## config.mk

```make
export PLATFORM = ihp-sg13g2
export DESIGN_NAME = mem_access_ctrl
export DESIGN_NICKNAME = d
export VERILOG_FILES = /design/src/rtl/mem_ctrl_pkg.sv /design/src/rtl/mem_wait_counter.sv /design/src/rtl/mem_access_ctrl.sv
export SDC_FILE = /design/constraint.sdc
export NUM_CORES = 1
export LEC_CHECK = 0
export BUFFER_PORTS_ARGS = -buffer_cell sg13g2_buf_2
export CAP_MARGIN = 20
export CORE_MARGIN = 30
export CORE_UTILIZATION = 46
export CTS_CLUSTER_DIAMETER = 50
export DETAILED_ROUTE_END_ITERATION = 10
export HOLD_SLACK_MARGIN = 0.08
export PLACE_DENSITY = 0.84
export SLEW_MARGIN = 25
export SYNTH_ARGS = -nofsm -noshare
export SYNTH_HDL_FRONTEND = slang
export SYNTH_SLANG_ARGS = --single-unit
```

## constraint.sdc

```tcl
create_clock -name clk -period 2.18 [get_ports clk]
set_input_delay 0.436 -clock clk [delete_from_list [all_inputs] [get_ports clk]]
set_output_delay 0.436 -clock clk [all_outputs]
set_load 0.05 [all_outputs]
```

## src/rtl/mem_ctrl_pkg.sv

```systemverilog
// Shared types and constants for the memory access controller.
//   - state_e    : controller FSM states
//   - REQ_*      : requester identifiers latched at grant
//   - SEL_*      : address-mux selector codes (3'b111 is never used)
//   - SRC_*      : data address source codes (dt_src)
//   - CAUSE_*    : exception cause codes (exc_cause)
//   - dt_src_sel / exc_cause_sel : map latched codes onto mux selectors
package mem_ctrl_pkg;

  typedef enum logic [1:0] {
    IDLE   = 2'd0,
    ACCESS = 2'd1,
    RESP   = 2'd2
  } state_e;

  typedef logic [1:0] req_id_t;

  localparam req_id_t REQ_IF  = 2'd0;
  localparam req_id_t REQ_DT  = 2'd1;
  localparam req_id_t REQ_EXC = 2'd2;

  localparam logic [2:0] SEL_PC     = 3'b000;
  localparam logic [2:0] SEL_ALUOUT = 3'b001;
  localparam logic [2:0] SEL_REGA   = 3'b010;
  localparam logic [2:0] SEL_REGB   = 3'b011;
  localparam logic [2:0] SEL_EXC253 = 3'b100;
  localparam logic [2:0] SEL_EXC254 = 3'b101;
  localparam logic [2:0] SEL_EXC255 = 3'b110;

  localparam logic [1:0] SRC_ALUOUT = 2'b00;
  localparam logic [1:0] SRC_REGA   = 2'b01;
  localparam logic [1:0] SRC_REGB   = 2'b10;

  localparam logic [1:0] CAUSE_OPCODE   = 2'b00;
  localparam logic [1:0] CAUSE_OVERFLOW = 2'b01;
  localparam logic [1:0] CAUSE_DIVZERO  = 2'b10;

  // Source code 2'b11 falls back to ALUOut.
  function automatic logic [2:0] dt_src_sel(input logic [1:0] src);
    logic [2:0] sel;
    case (src)
      SRC_REGA: sel = SEL_REGA;
      SRC_REGB: sel = SEL_REGB;
      default:  sel = SEL_ALUOUT;
    endcase
    return sel;
  endfunction

  // Causes 2'b10 and 2'b11 both select the divide-by-zero vector.
  function automatic logic [2:0] exc_cause_sel(input logic [1:0] cause);
    logic [2:0] sel;
    case (cause)
      CAUSE_OPCODE:   sel = SEL_EXC253;
      CAUSE_OVERFLOW: sel = SEL_EXC254;
      default:        sel = SEL_EXC255;
    endcase
    return sel;
  endfunction

endpackage

```

## src/rtl/mem_wait_counter.sv

```systemverilog
// Memory latency wait counter.
//   clk      : system clock, rising edge
//   reset    : asynchronous active-low reset (count -> 0)
//   load     : load load_val (takes precedence over dec)
//   load_val : latency to wait, 1..7
//   dec      : decrement by one, holding at zero
//   last     : count is 1, i.e. this is the final wait cycle
module mem_wait_counter (
  input  logic       clk,
  input  logic       reset,
  input  logic       load,
  input  logic [2:0] load_val,
  input  logic       dec,
  output logic       last
);

  logic [2:0] count_q;
  logic [2:0] count_d;

  always_comb begin
    count_d = count_q;
    if (load) begin
      count_d = load_val;
    end else if (dec && (count_q != 3'd0)) begin
      count_d = count_q - 3'd1;
    end
  end

  always_ff @(posedge clk or negedge reset) begin
    if (!reset) begin
      count_q <= 3'd0;
    end else begin
      count_q <= count_d;
    end
  end

  assign last = (count_q == 3'd1);

endmodule

```

## src/rtl/mem_access_ctrl.sv

```systemverilog
// Arbiter and sequencer for the CPU's single memory port.
// Grants one of fetch / data / exception-vector requesters (exc > dt > if), drives the 3-bit
// address-mux selector and write enable, waits MEM_LAT cycles and then pulses the matching done.
//
// Parameters:
//   MEM_LAT    : cycles from address presentation to valid mem_rdata, 1..7
// Ports:
//   clk, reset : clock (rising edge), asynchronous active-low reset
//   if_req     : fetch request (mux 0, PC)
//   dt_req     : data request; dt_we (store) and dt_src (address source) latched at grant
//   exc_req    : exception vector fetch; exc_cause latched at grant
//   mem_rdata  : memory read data
//   mux_sel    : address-mux selector
//   mem_wr     : memory write enable, first ACCESS cycle of a store only
//   if_done, dt_done, exc_done : one-cycle completion pulses
//   exc_vector : {24'b0, mem_rdata[7:0]} captured at exception completion
//   busy       : high in ACCESS and RESP
// Optional feature (macro MEM_ACCESS_CTRL_PERF_EN):
//   acc_cnt    : saturating count of done pulses
//   stall_cnt  : saturating count of cycles with a request waiting
module mem_access_ctrl
  import mem_ctrl_pkg::*;
#(
  parameter int unsigned MEM_LAT = 1
) (
  input  logic        clk,
  input  logic        reset,
  input  logic        if_req,
  input  logic        dt_req,
  input  logic        dt_we,
  input  logic [1:0]  dt_src,
  input  logic        exc_req,
  input  logic [1:0]  exc_cause,
  input  logic [31:0] mem_rdata,
  output logic [2:0]  mux_sel,
  output logic        mem_wr,
  output logic        if_done,
  output logic        dt_done,
  output logic        exc_done,
  output logic [31:0] exc_vector,
  output logic        busy
`ifdef MEM_ACCESS_CTRL_PERF_EN
  ,
  output logic [15:0] acc_cnt,
  output logic [15:0] stall_cnt
`endif
);

  localparam logic [2:0] LatInit = 3'(MEM_LAT);

  state_e  state_q;
  req_id_t req_id_q;

  // Arbitration result, only acted on in IDLE.
  logic     grant_valid;
  req_id_t  grant_id;
  logic [2:0] grant_sel;
  logic     grant_wr;
  logic     start;
  logic     cnt_last;

  always_comb begin
    grant_valid = 1'b0;
    grant_id    = REQ_IF;
    grant_sel   = SEL_PC;
    grant_wr    = 1'b0;
    if (exc_req) begin
      grant_valid = 1'b1;
      grant_id    = REQ_EXC;
      grant_sel   = exc_cause_sel(exc_cause);
    end else if (dt_req) begin
      grant_valid = 1'b1;
      grant_id    = REQ_DT;
      grant_sel   = dt_src_sel(dt_src);
      grant_wr    = dt_we;
    end else if (if_req) begin
      grant_valid = 1'b1;
      grant_id    = REQ_IF;
      grant_sel   = SEL_PC;
    end
  end

  assign start = (state_q == IDLE) && grant_valid;

  mem_wait_counter u_wait_counter (
    .clk      (clk),
    .reset    (reset),
    .load     (start),
    .load_val (LatInit),
    .dec      (state_q == ACCESS),
    .last     (cnt_last)
  );

  // Only the low byte of the read data forms the handler address.
  logic unused_rdata;
  assign unused_rdata = ^mem_rdata[31:8];

  always_ff @(posedge clk or negedge reset) begin
    if (!reset) begin
      state_q    <= IDLE;
      req_id_q   <= REQ_IF;
      mux_sel    <= SEL_PC;
      mem_wr     <= 1'b0;
      if_done    <= 1'b0;
      dt_done    <= 1'b0;
      exc_done   <= 1'b0;
      exc_vector <= 32'd0;
      busy       <= 1'b0;
    end else begin
      // Write enable and done outputs are single-cycle pulses.
      mem_wr   <= 1'b0;
      if_done  <= 1'b0;
      dt_done  <= 1'b0;
      exc_done <= 1'b0;
      unique case (state_q)
        IDLE: begin
          mux_sel <= SEL_PC;
          busy    <= 1'b0;
          if (start) begin
            state_q  <= ACCESS;
            req_id_q <= grant_id;
            mux_sel  <= grant_sel;
            mem_wr   <= grant_wr;
            busy     <= 1'b1;
          end
        end
        ACCESS: begin
          if (cnt_last) begin
            state_q <= RESP;
            case (req_id_q)
              REQ_EXC: begin
                exc_done   <= 1'b1;
                exc_vector <= {24'd0, mem_rdata[7:0]};
              end
              REQ_DT:  dt_done <= 1'b1;
              default: if_done <= 1'b1;
            endcase
          end
        end
        RESP: begin
          state_q <= IDLE;
          mux_sel <= SEL_PC;
          busy    <= 1'b0;
        end
        default: begin
          state_q <= IDLE;
          mux_sel <= SEL_PC;
          busy    <= 1'b0;
        end
      endcase
    end
  end

`ifdef MEM_ACCESS_CTRL_PERF_EN
  logic any_req;
  logic multi_req;
  logic stall;
  logic any_done;

  assign any_req   = if_req | dt_req | exc_req;
  assign multi_req = (exc_req & (dt_req | if_req)) | (dt_req & if_req);
  // Waiting: the port is occupied, or in IDLE some request lost arbitration.
  assign stall     = any_req && ((state_q != IDLE) || multi_req);
  assign any_done  = if_done | dt_done | exc_done;

  always_ff @(posedge clk or negedge reset) begin
    if (!reset) begin
      acc_cnt   <= 16'd0;
      stall_cnt <= 16'd0;
    end else begin
      if (any_done && (acc_cnt != 16'hFFFF)) begin
        acc_cnt <= acc_cnt + 16'd1;
      end
      if (stall && (stall_cnt != 16'hFFFF)) begin
        stall_cnt <= stall_cnt + 16'd1;
      end
    end
  end
`endif

endmodule

```

==> report_table.html, run 1 <==
<table>
<tr><th>Metric</th><th>Value</th></tr>
<tr><th colspan="2">Setup path</th></tr>
<tr><td>Max stage delay on crit path</td><td>290 ps</td></tr>
<tr><td>Register-to-register setup slack</td><td>920 ps</td></tr>
<tr><td>Arrival time reported for the critical path endpoint</td><td>~1300 ps</td></tr>
<tr><td>Worst path bufs/invs</td><td>1</td></tr>
<tr><td>End of the worst register-to-register path</td><td>exc_vector[1]</td></tr>
<tr><td>Delay-heaviest family, CP</td><td>simple AND/OR/NAND/NOR gates</td></tr>
<tr><td>Setup CP Type</td><td>flip-flop to flip-flop</td></tr>
<tr><td>Required time of the critical path</td><td>2260 ps</td></tr>
<tr><td>Critical path fanouts, max</td><td>8</td></tr>
<tr><td>Startpoint class of the critical path</td><td>flip-flop</td></tr>
<tr><td>Reg2Reg Launch Point</td><td>state_q[0]</td></tr>
<tr><td>Crit path max-delay cell type</td><td>sg13g2_dfrbpq_1</td></tr>
<tr><td>Kind of end point of the critical path</td><td>flip-flop</td></tr>
<tr><td>Crit-path cells</td><td>nor2b_2 -&gt; nand4_1 -&gt; buf_1 -&gt; mux2_1</td></tr>
<tr><td>Logic depth of the worst register-to-register path</td><td>4</td></tr>
<tr><th colspan="2">Clock tree</th></tr>
<tr><td>Buffer depth of the longest clock path</td><td>2</td></tr>
<tr><td>H-tree depth</td><td>2</td></tr>
<tr><td>Clock latency reported for the late side of the worst-skew pair</td><td>200 ps</td></tr>
<tr><td>Post-CTS setup repair buffer count</td><td>0</td></tr>
<tr><td>Clock tree from TritonCTS</td><td>built</td></tr>
<tr><td>TritonCTS Sinks</td><td>23</td></tr>
<tr><td>CTS hold repair buffers</td><td>0</td></tr>
<tr><td>Clock slew seen by the registers of the worst setup and hold paths</td><td>roughly 70 ps</td></tr>
<tr><td>Root Buffer Master</td><td>sg13g2_buf_2</td></tr>
<tr><td>Total clock buffers created by CTS</td><td>5</td></tr>
<tr><td>CTS resizes</td><td>0</td></tr>
<tr><th colspan="2">Placed design</th></tr>
<tr><td>HPWL after detailed placement</td><td>3.74 mm</td></tr>
<tr><td>Final estimated routing congestion in global placement</td><td>0.562</td></tr>
<tr><td>Port Buffers</td><td>33</td></tr>
<tr><th colspan="2">Global routing</th></tr>
<tr><td>Global-route wire length before repair</td><td>6.18 mm</td></tr>
<tr><td>Overall routing resource usage</td><td>0.0388</td></tr>
<tr><td>Total global routing overflow</td><td>0</td></tr>
<tr><td>Maximum number of pins on one net before global-route repair</td><td>9</td></tr>
<tr><td>Initial antenna violation count</td><td>0</td></tr>
<tr><td>Number of global-route vias before repair</td><td>793</td></tr>
<tr><th colspan="2">Synthesis</th></tr>
<tr><td>Top-area cell type share of the netlist area</td><td>0.586</td></tr>
<tr><td>Post-synth top flop</td><td>sg13g2_dfrbpq_1</td></tr>
<tr><td>Syn Std Cell Area</td><td>1920 um^2</td></tr>
<tr><td>Post-synthesis mux area share</td><td>0.0755</td></tr>
<tr><td>Number of storage elements in the synthesis netlist</td><td>23</td></tr>
<tr><td>Largest family of logic cells by synthesized area</td><td>simple AND/OR/NAND/NOR gates</td></tr>
<tr><td>Basic-gate share of the synthesized area counting and, or, nand and nor cells</td><td>0.148</td></tr>
<tr><td>Seq/Total Area, Yosys</td><td>0.586</td></tr>
<tr><td>Top post-synthesis cells by area</td><td>sg13g2_dfrbpq_1 59%, sg13g2_buf_1 9.1%, sg13g2_mux2_1 7.6%</td></tr>
<tr><td>Commonest cells post-synth</td><td>24 x sg13g2_buf_1, 23 x sg13g2_dfrbpq_1, 8 x sg13g2_mux2_1, 7 x sg13g2_nor2b_1, 6 x sg13g2_inv_1</td></tr>
<tr><td>Share of the synthesized area in compound gates (AO/OA/AOI/OAI)</td><td>0.0632</td></tr>
<tr><td>Syn. warnings</td><td>1</td></tr>
<tr><td>Mapped Cells</td><td>around 110</td></tr>
<tr><td>Count of unique library cells instantiated by Yosys</td><td>25</td></tr>
<tr><td>Most common cell in the netlist</td><td>sg13g2_buf_1</td></tr>
<tr><td>Xor and xnor area share after synthesis</td><td>0.00755</td></tr>
<tr><td>Cell type contributing the most total cell area after synthesis</td><td>sg13g2_dfrbpq_1</td></tr>
<tr><td>Post-Syn Area per Cell</td><td>18.1 um^2</td></tr>
<tr><th colspan="2">Cells and area</th></tr>
<tr><td>Final core area utilization</td><td>0.551</td></tr>
<tr><td>Final layout net count</td><td>between 150 and 200</td></tr>
<tr><td>Total area of multi-input combinational cells</td><td>around 570 um^2</td></tr>
<tr><td>Fillers</td><td>about 230</td></tr>
<tr><td>Antenna Diode Count</td><td>0</td></tr>
<tr><td>Relative area change from synthesis to final layout</td><td>18.6%</td></tr>
<tr><td>Area of all sequential standard cells</td><td>1130 um^2</td></tr>
<tr><td>Share of layout cells above drive strength 1</td><td>0.272</td></tr>
<tr><th colspan="2">Route</th></tr>
<tr><td>Number of nets still failing antenna checks after routing</td><td>0</td></tr>
<tr><td>Final routed DRC violation total</td><td>0</td></tr>
<tr><td>Total vias in the final route</td><td>735</td></tr>
<tr><td>Detailed-route wire length</td><td>4.33 mm</td></tr>
<tr><td>Violation count after the first detailed-routing iteration</td><td>53</td></tr>
<tr><td>Routed length per instance</td><td>between 20 and 30 um</td></tr>
<tr><td>Routed vias/inst</td><td>5.00</td></tr>
<tr><td>Detailed-router iteration count before antenna repair</td><td>3</td></tr>
<tr><th colspan="2">Floorplanning</th></tr>
<tr><td>Effective utilization at floorplan</td><td>0.465</td></tr>
<tr><td>Tapcell count</td><td>0</td></tr>
<tr><td>Die Width</td><td>125 um</td></tr>
<tr><td>Boundary pin count</td><td>82</td></tr>
<tr><td>Die extent in y</td><td>about 120 um</td></tr>
<tr><td>Count of standard-cell rows</td><td>17</td></tr>
<tr><td>Full die area</td><td>15,500 um^2</td></tr>
<tr><td>Area of the core region</td><td>approximately 4100 um^2</td></tr>
<tr><th colspan="2">STA</th></tr>
<tr><td>Final Hold Vio Count</td><td>0</td></tr>
<tr><td>Total of endpoints with negative setup slack in the final report</td><td>0</td></tr>
<tr><td>Number of max-slew violations in the final report</td><td>0</td></tr>
<tr><td>Final clock skew</td><td>7.97 ps</td></tr>
<tr><td>RSZ-0062 raised after global routing</td><td>false</td></tr>
<tr><td>Crit share post-route</td><td>0.580</td></tr>
<tr><td>Relative slew margins</td><td>0.888</td></tr>
<tr><td>Shortest clock period the worst path allows after layout</td><td>1260 ps</td></tr>
<tr><td>Highest attainable clock frequency</td><td>791 MHz</td></tr>
<tr><td>Number of max-fanout violations in the final report</td><td>0</td></tr>
<tr><td>Sum of negative setup slack</td><td>0 ps</td></tr>
<tr><td>Transition time at the pin with the least slew margin</td><td>281 ps</td></tr>
<tr><th colspan="2">Run</th></tr>
<tr><td>Reported max-cap violation count</td><td>0</td></tr>
<tr><th colspan="2">Status</th></tr>
<tr><td>Status</td><td>complete, no violations</td></tr>
<tr><th colspan="2">Pwr</th></tr>
<tr><td>Worst-case vdd ir drop</td><td>0.00493 V</td></tr>
<tr><td>Pwr Total</td><td>0.00159 W</td></tr>
<tr><td>Leakage power total</td><td>128 nW</td></tr>
<tr><td>Power Dens Cells</td><td>696 nW/um^2</td></tr>
<tr><th colspan="2">Worst hold path</th></tr>
<tr><td>Worst hold path endpoint</td><td>mux_sel[0]</td></tr>
<tr><td>Launch instance of the worst min-delay path</td><td>mux_sel[0]</td></tr>
<tr><td>Cells on Worst Hold Path</td><td>2</td></tr>
<tr><td>Path class of the lowest-slack min-delay path</td><td>flip-flop to flip-flop</td></tr>
</table>
power by group:
part           internal, W  total [W]  switching (W)
clock            0.0000473   0.000132      0.0000843
combinational     0.000194   0.000580       0.000387
sequential        0.000799   0.000873      0.0000743
total              0.00104    0.00159       0.000545
cells by family after synthesis:
group,after synthesis
AOI/OAI and AO/OA,12
xor gates and xnor gates,1
buffers and inverters,31
DFF,23
muxes,8
other,1
and+or+nand+nor,30
through the flow:
| stage | std cells | instance area [um^2] | hold slack [ps] | setup slack [ps] |
|---|---|---|---|---|
| after floorplan | 129 | 2090 | 276 | 1310 |
| after global placement | 141 | 2230 | 275 | 976 |
| after detailed placement | 141 | 2230 | 283 | 938 |
| after CTS | 147 | 2280 | 303 | 908 |
| after global routing | 147 | 2280 | 323 | 849 |
| final | 147 | 2280 | 302 | 916 |
flip-flops by register name (all words and copies together) (netlist names), 2 cells and up:
register	count
exc_vector	8
mux_sel	3
u_wait_counter.count_q	3
req_id_q	2
state_q	2
per-layer routing:
metal | wire, um | GRT usage | part of all wire
Metal2 | 2400 | 0.0975 | 0.56
Metal3 | 1910 | 0.0617 | 0.44
Metal4 | 12 | 0 | 0.0028
Metal5 | 0 | 0 | 0
cell usage in the layout (no fill, tap or decap), drive strengths merged, types with 3 or more instances in the layout:
cell type | synthesis | final
a21oi | 3 | 3
inv | 6 | 7
dfrbpq | 23 | 23
o21ai | 5 | 5
nand2 | 4 | 4
buf | 25 | 42
nor3 | 5 | 5
tielo | 1 | 24
nor2b | 8 | 8
mux2 | 8 | 8
nand2b | 4 | 4
final cells by class:
| cell class | count | area share |
|---|---|---|
| tie | 24 | 0.0764 |
| clock inverter | 1 | 0.00239 |
| timing repair buffer | 37 | 0.144 |
| sequential | 23 | 0.494 |
| multi-input combinational | 51 | 0.248 |
| clock buffer | 5 | 0.0199 |
| inverter | 6 | 0.0143 |
worst max path at each step:
stage | from | endpoint | slack [ps] | cells past startpoint
after floorplan | exc_req | state_q[0] | 1310 | 3
after global placement | state_q[0] | exc_vector[6] | 980 | 4
after detailed placement | state_q[0] | exc_vector[5] | 940 | 4
after CTS | state_q[0] | exc_vector[7] | 910 | 4
after global routing | state_q[0] | exc_vector[7] | 850 | 4
final | state_q[0] | exc_vector[1] | 920 | 4
worst register-to-register path, delay by kind of cell, from the launching register on:
| family | cells | stage delay [ps] |
|---|---|---|
| mux | 1 | 160 |
| buf+inv | 1 | 210 |
| simple gates | 2 | 480 |
| flops | 1 | 290 |
Power figures use the tool's default switching activity.
==> run 2, diff against run 1 <==
--- a/config.mk
+++ b/config.mk
@@ -8,11 +8,11 @@
 export BUFFER_PORTS_ARGS = -buffer_cell sg13g2_buf_2
 export CAP_MARGIN = 20
 export CORE_MARGIN = 30
-export CORE_UTILIZATION = 46
+export CORE_UTILIZATION = 42
 export CTS_CLUSTER_DIAMETER = 50
 export DETAILED_ROUTE_END_ITERATION = 10
 export HOLD_SLACK_MARGIN = 0.08
-export PLACE_DENSITY = 0.84
+export PLACE_DENSITY = 0.77
 export SLEW_MARGIN = 25
 export SYNTH_ARGS = -nofsm -noshare
 export SYNTH_HDL_FRONTEND = slang
==> constraint.sdc (replaced) <==
create_clock -name clk -period 1.2 [get_ports clk]
set_input_delay 0.24 -clock clk [delete_from_list [all_inputs] [get_ports clk]]
set_output_delay 0.24 -clock clk [all_outputs]
set_load 0.05 [all_outputs]
==> run 2 against run 1 <==
Compared with the run above:
- global-route usage fell by 0.20 points
- count of clock-buffer cells in the layout is the same
- sequential power rose by 81%
- die area up 4.9%
- power up 82%
- critical path type unchanged
- largest cell class unchanged
- highest routed layer is now Metal3
==> report_table.html, run 2 (synthesis results as in run 1) <==
<table>
<tr><th>Metric</th><th>Value</th></tr>
<tr><th colspan="2">STA</th></tr>
<tr><td>Transition time at the pin with the least slew margin</td><td>203 ps</td></tr>
<tr><td>Shortest clock period the worst path allows after layout</td><td>1070 ps</td></tr>
<tr><td>Relative slew margins</td><td>0.919</td></tr>
<tr><td>Crit share post-route</td><td>0.895</td></tr>
<tr><td>Sum of negative setup slack</td><td>0 ps</td></tr>
<tr><td>Number of max-fanout violations in the final report</td><td>0</td></tr>
<tr><td>Total of endpoints with negative setup slack in the final report</td><td>0</td></tr>
<tr><td>Final Hold Vio Count</td><td>0</td></tr>
<tr><td>Highest attainable clock frequency</td><td>931 MHz</td></tr>
<tr><td>Final clock skew</td><td>3.92 ps</td></tr>
<tr><td>RSZ-0062 raised after global routing</td><td>false</td></tr>
<tr><td>Number of max-slew violations in the final report</td><td>0</td></tr>
<tr><th colspan="2">Cells and area</th></tr>
<tr><td>Area of all sequential standard cells</td><td>between 1000 and 1500 um^2</td></tr>
<tr><td>Max reg flops</td><td>8</td></tr>
<tr><td>Antenna Diode Count</td><td>0</td></tr>
<tr><td>Fillers</td><td>253</td></tr>
<tr><td>Largest regs</td><td>exc_vector x8, mux_sel x3, u_wait_counter.count_q x3</td></tr>
<tr><td>Share of layout cells above drive strength 1</td><td>0.268</td></tr>
<tr><td>Register with the highest flop count</td><td>exc_vector</td></tr>
<tr><td>Relative area change from synthesis to final layout</td><td>19.4%</td></tr>
<tr><td>Final layout net count</td><td>about 190</td></tr>
<tr><td>Final standard cell area without fillers</td><td>2290 um^2</td></tr>
<tr><td>Commonest non-fill, non-tap cells in the layout</td><td>38 x sg13g2_buf_2, 24 x sg13g2_tielo, 23 x sg13g2_dfrbpq_1</td></tr>
<tr><td>Most frequent standard cell in the layout excluding fill and tap cells</td><td>sg13g2_buf_2</td></tr>
<tr><td>Total area of multi-input combinational cells</td><td>566 um^2</td></tr>
<tr><th colspan="2">Floorplanning</th></tr>
<tr><td>Die extent in y</td><td>~130 um</td></tr>
<tr><td>Tapcell count</td><td>0</td></tr>
<tr><td>Effective utilization at floorplan</td><td>0.445</td></tr>
<tr><td>Area of the core region</td><td>roughly 4300 um^2</td></tr>
<tr><td>Count of standard-cell rows</td><td>17</td></tr>
<tr><td>Full die area</td><td>between 15,000 and 20,000 um^2</td></tr>
<tr><td>Die Width</td><td>approximately 130 um</td></tr>
<tr><td>Boundary pin count</td><td>82</td></tr>
<tr><th colspan="2">Setup path</th></tr>
<tr><td>End of the worst register-to-register path</td><td>exc_vector[2]</td></tr>
<tr><td>Setup CP Type</td><td>flip-flop to flip-flop</td></tr>
<tr><td>Kind of end point of the critical path</td><td>flip-flop</td></tr>
<tr><td>Startpoint class of the critical path</td><td>flip-flop</td></tr>
<tr><td>Arrival time reported for the critical path endpoint</td><td>1160 ps</td></tr>
<tr><td>Required time of the critical path</td><td>1290 ps</td></tr>
<tr><td>Logic depth of the worst register-to-register path</td><td>4</td></tr>
<tr><td>Register-to-register setup slack</td><td>130 ps</td></tr>
<tr><td>Reg2Reg Launch Point</td><td>state_q[0]</td></tr>
<tr><td>Critical path fanouts, max</td><td>8</td></tr>
<tr><th colspan="2">Worst hold path</th></tr>
<tr><td>Worst hold path endpoint</td><td>mem_wr</td></tr>
<tr><td>Cells on Worst Hold Path</td><td>2</td></tr>
<tr><td>Launch instance of the worst min-delay path</td><td>dt_we</td></tr>
<tr><td>Path class of the lowest-slack min-delay path</td><td>input port to flip-flop</td></tr>
<tr><th colspan="2">Global routing</th></tr>
<tr><td>Initial antenna violation count</td><td>0</td></tr>
<tr><td>Maximum number of pins on one net before global-route repair</td><td>9</td></tr>
<tr><td>Global-route wire length before repair</td><td>6.00 mm</td></tr>
<tr><td>Overall routing resource usage</td><td>0.0368</td></tr>
<tr><td>Total global routing overflow</td><td>0</td></tr>
<tr><td>Number of global-route vias before repair</td><td>834</td></tr>
<tr><th colspan="2">Clock tree</th></tr>
<tr><td>Buffer depth of the longest clock path</td><td>2</td></tr>
<tr><td>Clock tree from TritonCTS</td><td>built</td></tr>
<tr><td>CTS hold repair buffers</td><td>0</td></tr>
<tr><td>Clock slew seen by the registers of the worst setup and hold paths</td><td>70 ps</td></tr>
<tr><td>Root Buffer Master</td><td>sg13g2_buf_2</td></tr>
<tr><td>CTS resizes</td><td>0</td></tr>
<tr><td>Post-CTS setup repair buffer count</td><td>0</td></tr>
<tr><td>TritonCTS Sinks</td><td>23</td></tr>
<tr><td>Total clock buffers created by CTS</td><td>5</td></tr>
<tr><td>Clock latency reported for the late side of the worst-skew pair</td><td>200 ps</td></tr>
<tr><td>H-tree depth</td><td>2</td></tr>
<tr><th colspan="2">Route</th></tr>
<tr><td>Routed length per instance</td><td>29.3 um</td></tr>
<tr><td>Final routed DRC violation total</td><td>0</td></tr>
<tr><td>Routed vias/inst</td><td>5.03</td></tr>
<tr><td>Detailed-route wire length</td><td>roughly 4.4 mm</td></tr>
<tr><td>Detailed-router iteration count before antenna repair</td><td>4</td></tr>
<tr><td>Routed length on Metal3</td><td>2.11 mm</td></tr>
<tr><td>Total vias in the final route</td><td>750</td></tr>
<tr><td>Violation count after the first detailed-routing iteration</td><td>23</td></tr>
<tr><td>Number of nets still failing antenna checks after routing</td><td>0</td></tr>
<tr><td>Metal4 wire length</td><td>0 um</td></tr>
<tr><td>Wire length on Metal2</td><td>between 2 and 2.5 mm</td></tr>
<tr><th colspan="2">Status</th></tr>
<tr><td>Status</td><td>complete, no violations</td></tr>
<tr><th colspan="2">Pwr</th></tr>
<tr><td>Worst-case vdd ir drop</td><td>0.00580 V</td></tr>
<tr><td>Power Dens Cells</td><td>1260 nW/um^2</td></tr>
<tr><td>Leakage power total</td><td>137 nW</td></tr>
<tr><th colspan="2">Run</th></tr>
<tr><td>Reported max-cap violation count</td><td>0</td></tr>
<tr><th colspan="2">Placed design</th></tr>
<tr><td>Post-Place Cell Area</td><td>2240 um^2</td></tr>
<tr><td>Port Buffers</td><td>33</td></tr>
<tr><td>Final estimated routing congestion in global placement</td><td>0.540</td></tr>
<tr><td>HPWL after detailed placement</td><td>3.71 mm</td></tr>
</table>
[run 2: changes by cell type in the layout (fill, tap and decap cells not counted)]
cell          change
sg13g2_buf_1      +2
[run 2: critical path, stage by stage (launching register included)]
cell and delay (ps):
sg13g2_dfrbpq_1 270, sg13g2_nor2b_2 190, sg13g2_nand4_1 150, sg13g2_buf_1 180, sg13g2_mux2_1 170
[run 2: how the worst max path moves through the flow]
stage,from,end,slack [ps]
2_1_floorplan,state_q[0],exc_vector[0],340
3_3_place_gp,state_q[0],exc_vector[0],160
3_5_place_dp,state_q[0],exc_vector[2],140
4_1_cts,state_q[0],exc_vector[2],120
5_1_grt,state_q[0],exc_vector[2],60
6_report,state_q[0],exc_vector[2],130
[run 2: report_power, final]
group	internal [W]	switching, W	total, W
combinational	0.000360	0.000708	0.00107
sequential	0.00145	0.000124	0.00158
clock	0.0000859	0.000158	0.000244
total	0.00190	0.000990	0.00289
[run 2: area by class of cell]
| cell class | count | area share |
|---|---|---|
| timing repair buffer | 39 | 0.150 |
| sequential | 23 | 0.491 |
| tie | 24 | 0.0759 |
| clock inverter | 1 | 0.00237 |
| clock buffer | 5 | 0.0198 |
| multi-input combinational | 51 | 0.247 |
| inverter | 6 | 0.0142 |
[run 2: per-stage QoR]
step,instances,hold WS (ps),setup WS [ps],util,total power (W)
final,149,190,126,0.531,0.00289
after global routing,149,168,55.1,0.531,0.00302
after CTS,149,182,124,0.531,0.00291
after detailed placement,143,283,144,0.519,0.00267
after global placement,143,277,162,0.519,0.00265
after floorplan,129,276,340,-,0.00236
[run 2: per-layer routing]
layer | part of all wire | vias up | GRT usage
Metal5 | 0 | - | 0
Metal4 | 0 | 0 | 0
Metal3 | 0.48 | 0 | 0.0635
Metal2 | 0.52 | 340 | 0.0862
Metal1 | - | 410 | -
==> run 3, diff against run 2 <==
--- a/config.mk
+++ b/config.mk
@@ -13,6 +13,7 @@
 export DETAILED_ROUTE_END_ITERATION = 10
 export HOLD_SLACK_MARGIN = 0.08
 export PLACE_DENSITY = 0.77
+export SETUP_SLACK_MARGIN = 0.4
 export SLEW_MARGIN = 25
 export SYNTH_ARGS = -nofsm -noshare
 export SYNTH_HDL_FRONTEND = slang
==> run 3 against run 2 <==
Compared with the run above:
- cell count rose by 11%
- flip-flop and latch count did not move
- combinational power rose by 39%
- clock power rose by 8%
- worst setup slack improved by 180 ps
- critical path type unchanged
- clock skew rose by 3.0 ps
- critical endpoint is now if_done
- highest routed layer is now Metal4
- maximum frequency rose by 20%
- register-to-register slack improved by 180 ps
- first-iteration DRC count rose by 8.7%
- sequential share of layout area fell by 6.3 points
- largest cell class unchanged
- via count rose by 11%
- utilization rose by 8.5 points
==> report_table.html, run 3 (synthesis results as in run 1) <==
<table>
<tr><th>Metric</th><th>Value</th></tr>
<tr><th colspan="2">Worst hold path</th></tr>
<tr><td>Cells on Worst Hold Path</td><td>2</td></tr>
<tr><td>Worst hold path endpoint</td><td>mem_wr</td></tr>
<tr><td>Launch instance of the worst min-delay path</td><td>dt_we</td></tr>
<tr><td>Path class of the lowest-slack min-delay path</td><td>input port to flip-flop</td></tr>
<tr><th colspan="2">Clock tree</th></tr>
<tr><td>TritonCTS Sinks</td><td>23</td></tr>
<tr><td>H-tree depth</td><td>2</td></tr>
<tr><td>Clock latency reported for the late side of the worst-skew pair</td><td>200 ps</td></tr>
<tr><td>Buffer depth of the longest clock path</td><td>2</td></tr>
<tr><td>Clock tree from TritonCTS</td><td>built</td></tr>
<tr><td>Total clock buffers created by CTS</td><td>5</td></tr>
<tr><td>Clock slew seen by the registers of the worst setup and hold paths</td><td>70 ps</td></tr>
<tr><td>CTS hold repair buffers</td><td>0</td></tr>
<tr><td>Root Buffer Master</td><td>sg13g2_buf_2</td></tr>
<tr><th colspan="2">STA</th></tr>
<tr><td>Sum of negative setup slack</td><td>0 ps</td></tr>
<tr><td>RSZ-0062 raised after global routing</td><td>true</td></tr>
<tr><td>Number of max-fanout violations in the final report</td><td>0</td></tr>
<tr><td>Final clock skew</td><td>6.91 ps</td></tr>
<tr><td>Transition time at the pin with the least slew margin</td><td>183 ps</td></tr>
<tr><td>Min Hold Slack</td><td>205 ps</td></tr>
<tr><td>Total of endpoints with negative setup slack in the final report</td><td>0</td></tr>
<tr><td>Final Hold Vio Count</td><td>0</td></tr>
<tr><td>Slack of the critical path</td><td>304 ps</td></tr>
<tr><td>Crit share post-route</td><td>0.747</td></tr>
<tr><td>Number of max-slew violations in the final report</td><td>0</td></tr>
<tr><td>Shortest clock period the worst path allows after layout</td><td>896 ps</td></tr>
<tr><td>Highest attainable clock frequency</td><td>1120 MHz</td></tr>
<tr><td>Relative slew margins</td><td>0.927</td></tr>
<tr><th colspan="2">Placed design</th></tr>
<tr><td>Worst setup slack before clock tree synthesis</td><td>just over 200 ps</td></tr>
<tr><td>Final estimated routing congestion in global placement</td><td>0.558</td></tr>
<tr><td>Placed cell count</td><td>141</td></tr>
<tr><td>HPWL after detailed placement</td><td>about 3.7 mm</td></tr>
<tr><td>Port Buffers</td><td>33</td></tr>
<tr><th colspan="2">Setup path</th></tr>
<tr><td>Worst path bufs/invs</td><td>2</td></tr>
<tr><td>Crit path max-delay cell type</td><td>sg13g2_dfrbpq_2</td></tr>
<tr><td>Reg2Reg Launch Point</td><td>state_q[0]</td></tr>
<tr><td>Arrival time reported for the critical path endpoint</td><td>960 ps</td></tr>
<tr><td>Required time of the critical path</td><td>1260 ps</td></tr>
<tr><td>Critical path fanouts, max</td><td>3</td></tr>
<tr><td>Crit-path cells</td><td>nor2b_2 -&gt; buf_1 -&gt; buf_2 -&gt; nand3_1 -&gt; nor3_1</td></tr>
<tr><td>Max stage delay on crit path</td><td>200 ps</td></tr>
<tr><td>Register-to-register setup slack</td><td>300 ps</td></tr>
<tr><td>Kind of end point of the critical path</td><td>flip-flop</td></tr>
<tr><td>Setup CP Type</td><td>flip-flop to flip-flop</td></tr>
<tr><td>Logic depth of the worst register-to-register path</td><td>5</td></tr>
<tr><td>Startpoint class of the critical path</td><td>flip-flop</td></tr>
<tr><td>Delay-heaviest family, CP</td><td>simple AND/OR/NAND/NOR gates</td></tr>
<tr><td>End of the worst register-to-register path</td><td>if_done</td></tr>
<tr><th colspan="2">Route</th></tr>
<tr><td>Total vias in the final route</td><td>836</td></tr>
<tr><td>Violation count after the first detailed-routing iteration</td><td>25</td></tr>
<tr><td>Detailed-router iteration count before antenna repair</td><td>4</td></tr>
<tr><td>Routed length per instance</td><td>~29 um</td></tr>
<tr><td>Detailed-route wire length</td><td>about 4.8 mm</td></tr>
<tr><td>Routed vias/inst</td><td>5.04</td></tr>
<tr><td>Number of nets still failing antenna checks after routing</td><td>0</td></tr>
<tr><td>Final routed DRC violation total</td><td>0</td></tr>
<tr><th colspan="2">Pwr</th></tr>
<tr><td>Worst-case vdd ir drop</td><td>about 0.0083 V</td></tr>
<tr><td>Switching component of the power</td><td>0.00110 W</td></tr>
<tr><td>Leakage power total</td><td>between 100 and 150 nW</td></tr>
<tr><td>Internal</td><td>0.00228 W</td></tr>
<tr><td>Proportion of power drawn by flip-flops and latches</td><td>0.481</td></tr>
<tr><td>Comb pwr share</td><td>0.441</td></tr>
<tr><td>Clk network pwr share</td><td>0.078</td></tr>
<tr><td>Power Dens Cells</td><td>~1300 nW/um^2</td></tr>
<tr><td>Switching power share of the total</td><td>0.324</td></tr>
<tr><th colspan="2">Floorplanning</th></tr>
<tr><td>Count of standard-cell rows</td><td>17</td></tr>
<tr><td>Boundary pin count</td><td>82</td></tr>
<tr><td>Die extent in y</td><td>128 um</td></tr>
<tr><td>Full die area</td><td>~16,000 um^2</td></tr>
<tr><td>Area of the core region</td><td>4320 um^2</td></tr>
<tr><td>Effective utilization at floorplan</td><td>0.445</td></tr>
<tr><td>Tapcell count</td><td>0</td></tr>
<tr><td>Die Width</td><td>128 um</td></tr>
<tr><th colspan="2">Cells and area</th></tr>
<tr><td>Antenna Diode Count</td><td>0</td></tr>
<tr><td>Relative area change from synthesis to final layout</td><td>38.5%</td></tr>
<tr><td>Largest regs</td><td>exc_vector x8, mux_sel x3, u_wait_counter.count_q x3</td></tr>
<tr><td>Commonest non-fill, non-tap cells in the layout</td><td>29 x sg13g2_buf_2, 24 x sg13g2_tielo, 16 x sg13g2_buf_1</td></tr>
<tr><td>Number of cells in the finished layout apart from fillers</td><td>between 150 and 200</td></tr>
<tr><td>Final core area utilization</td><td>0.616</td></tr>
<tr><td>Most frequent standard cell in the layout excluding fill and tap cells</td><td>sg13g2_buf_2</td></tr>
<tr><td>Share of layout cells above drive strength 1</td><td>0.373</td></tr>
<tr><td>Register with the highest flop count</td><td>exc_vector</td></tr>
<tr><td>Final layout net count</td><td>207</td></tr>
<tr><td>Max reg flops</td><td>8</td></tr>
<tr><th colspan="2">Global routing</th></tr>
<tr><td>Global-route wire length before repair</td><td>6.32 mm</td></tr>
<tr><td>Overall routing resource usage</td><td>0.0380</td></tr>
<tr><td>Total global routing overflow</td><td>0</td></tr>
<tr><td>Number of global-route vias before repair</td><td>870</td></tr>
<tr><td>Initial antenna violation count</td><td>0</td></tr>
<tr><td>Maximum number of pins on one net before global-route repair</td><td>9</td></tr>
<tr><th colspan="2">Status</th></tr>
<tr><td>Status</td><td>complete, no violations</td></tr>
<tr><th colspan="2">Run</th></tr>
<tr><td>Reported max-cap violation count</td><td>0</td></tr>
</table>
-- run 3: cell types whose count changed in the layout (fill, tap and decap cells not counted), moves of 5 or more --
cell	change
sg13g2_buf_4	+5
sg13g2_buf_2	-9
sg13g2_buf_1	+10
sg13g2_dfrbpq_2	+8
sg13g2_dfrbpq_1	-8
sg13g2_buf_8	+11
-- run 3: worst max-delay path by stage --
stage | start | end | slack, ps | cells past startpoint
after detailed placement | state_q[0] | exc_vector[4] | 200 | 4
final | state_q[0] | if_done | 300 | 5
after floorplan | state_q[0] | exc_vector[0] | 410 | 4
after global placement | state_q[0] | exc_vector[5] | 200 | 4
after global routing | req_id_q[1] | exc_vector[6] | 260 | 4
after CTS | req_id_q[1] | exc_vector[5] | 340 | 4
-- run 3: stage by stage --
stage / instance area, um^2 / total power [W]
5_1_grt: 2660 / 0.00351
6_report: 2660 / 0.00338
4_1_cts: 2410 / 0.00304
3_3_place_gp: 2230 / 0.00264
3_5_place_dp: 2230 / 0.00267
2_1_floorplan: 2090 / 0.00237
-- run 3: final cells by class --
class                   count  area (um^2)
inverters                   6         34.5
tie cells                  24          174
fillers                   220         1660
multi-input cells          51          595
clock buffers               7         59.9
repair buffers             54          651
flip-flops and latches     23         1140
clock inverters             1         5.44
-- run 3: power by group through the flow --
stage / registers (W) / clock network [W] / logic, W
2_1_floorplan: 0.00195 / 0 / 0.000420
3_3_place_gp: 0.00160 / 0 / 0.00105
3_5_place_dp: 0.00161 / 0 / 0.00106
5_1_grt: 0.00165 / 0.000290 / 0.00157
6_report: 0.00162 / 0.000263 / 0.00149
4_1_cts: 0.00159 / 0.000266 / 0.00118
-- run 3: worst register-to-register path, stage delays in order, from the launching register on --
cell and delay, ps:
sg13g2_dfrbpq_2 200, sg13g2_nor2b_2 110, sg13g2_buf_1 70, sg13g2_buf_2 80, sg13g2_nand3_1 160, sg13g2_nor3_1 140
-- run 3: layer usage --
metal / routed length [um] / share of wire / vias up / global-route usage
Metal1: - / - / 440 / -
Metal2: 2530 / 0.53 / 388 / 0.0902
Metal3: 2230 / 0.46 / 8 / 0.0644
Metal4: 30 / 0.0063 / 0 / 0
Metal5: 0 / 0 / - / 0
-- run 3: repair_timing --
item | in CTS | in global routing
pin swaps | 3 | 2
gates resized for setup | 12 | 32
setup buffers | 9 | 8
endpoints found under the setup margin | 17 | 32
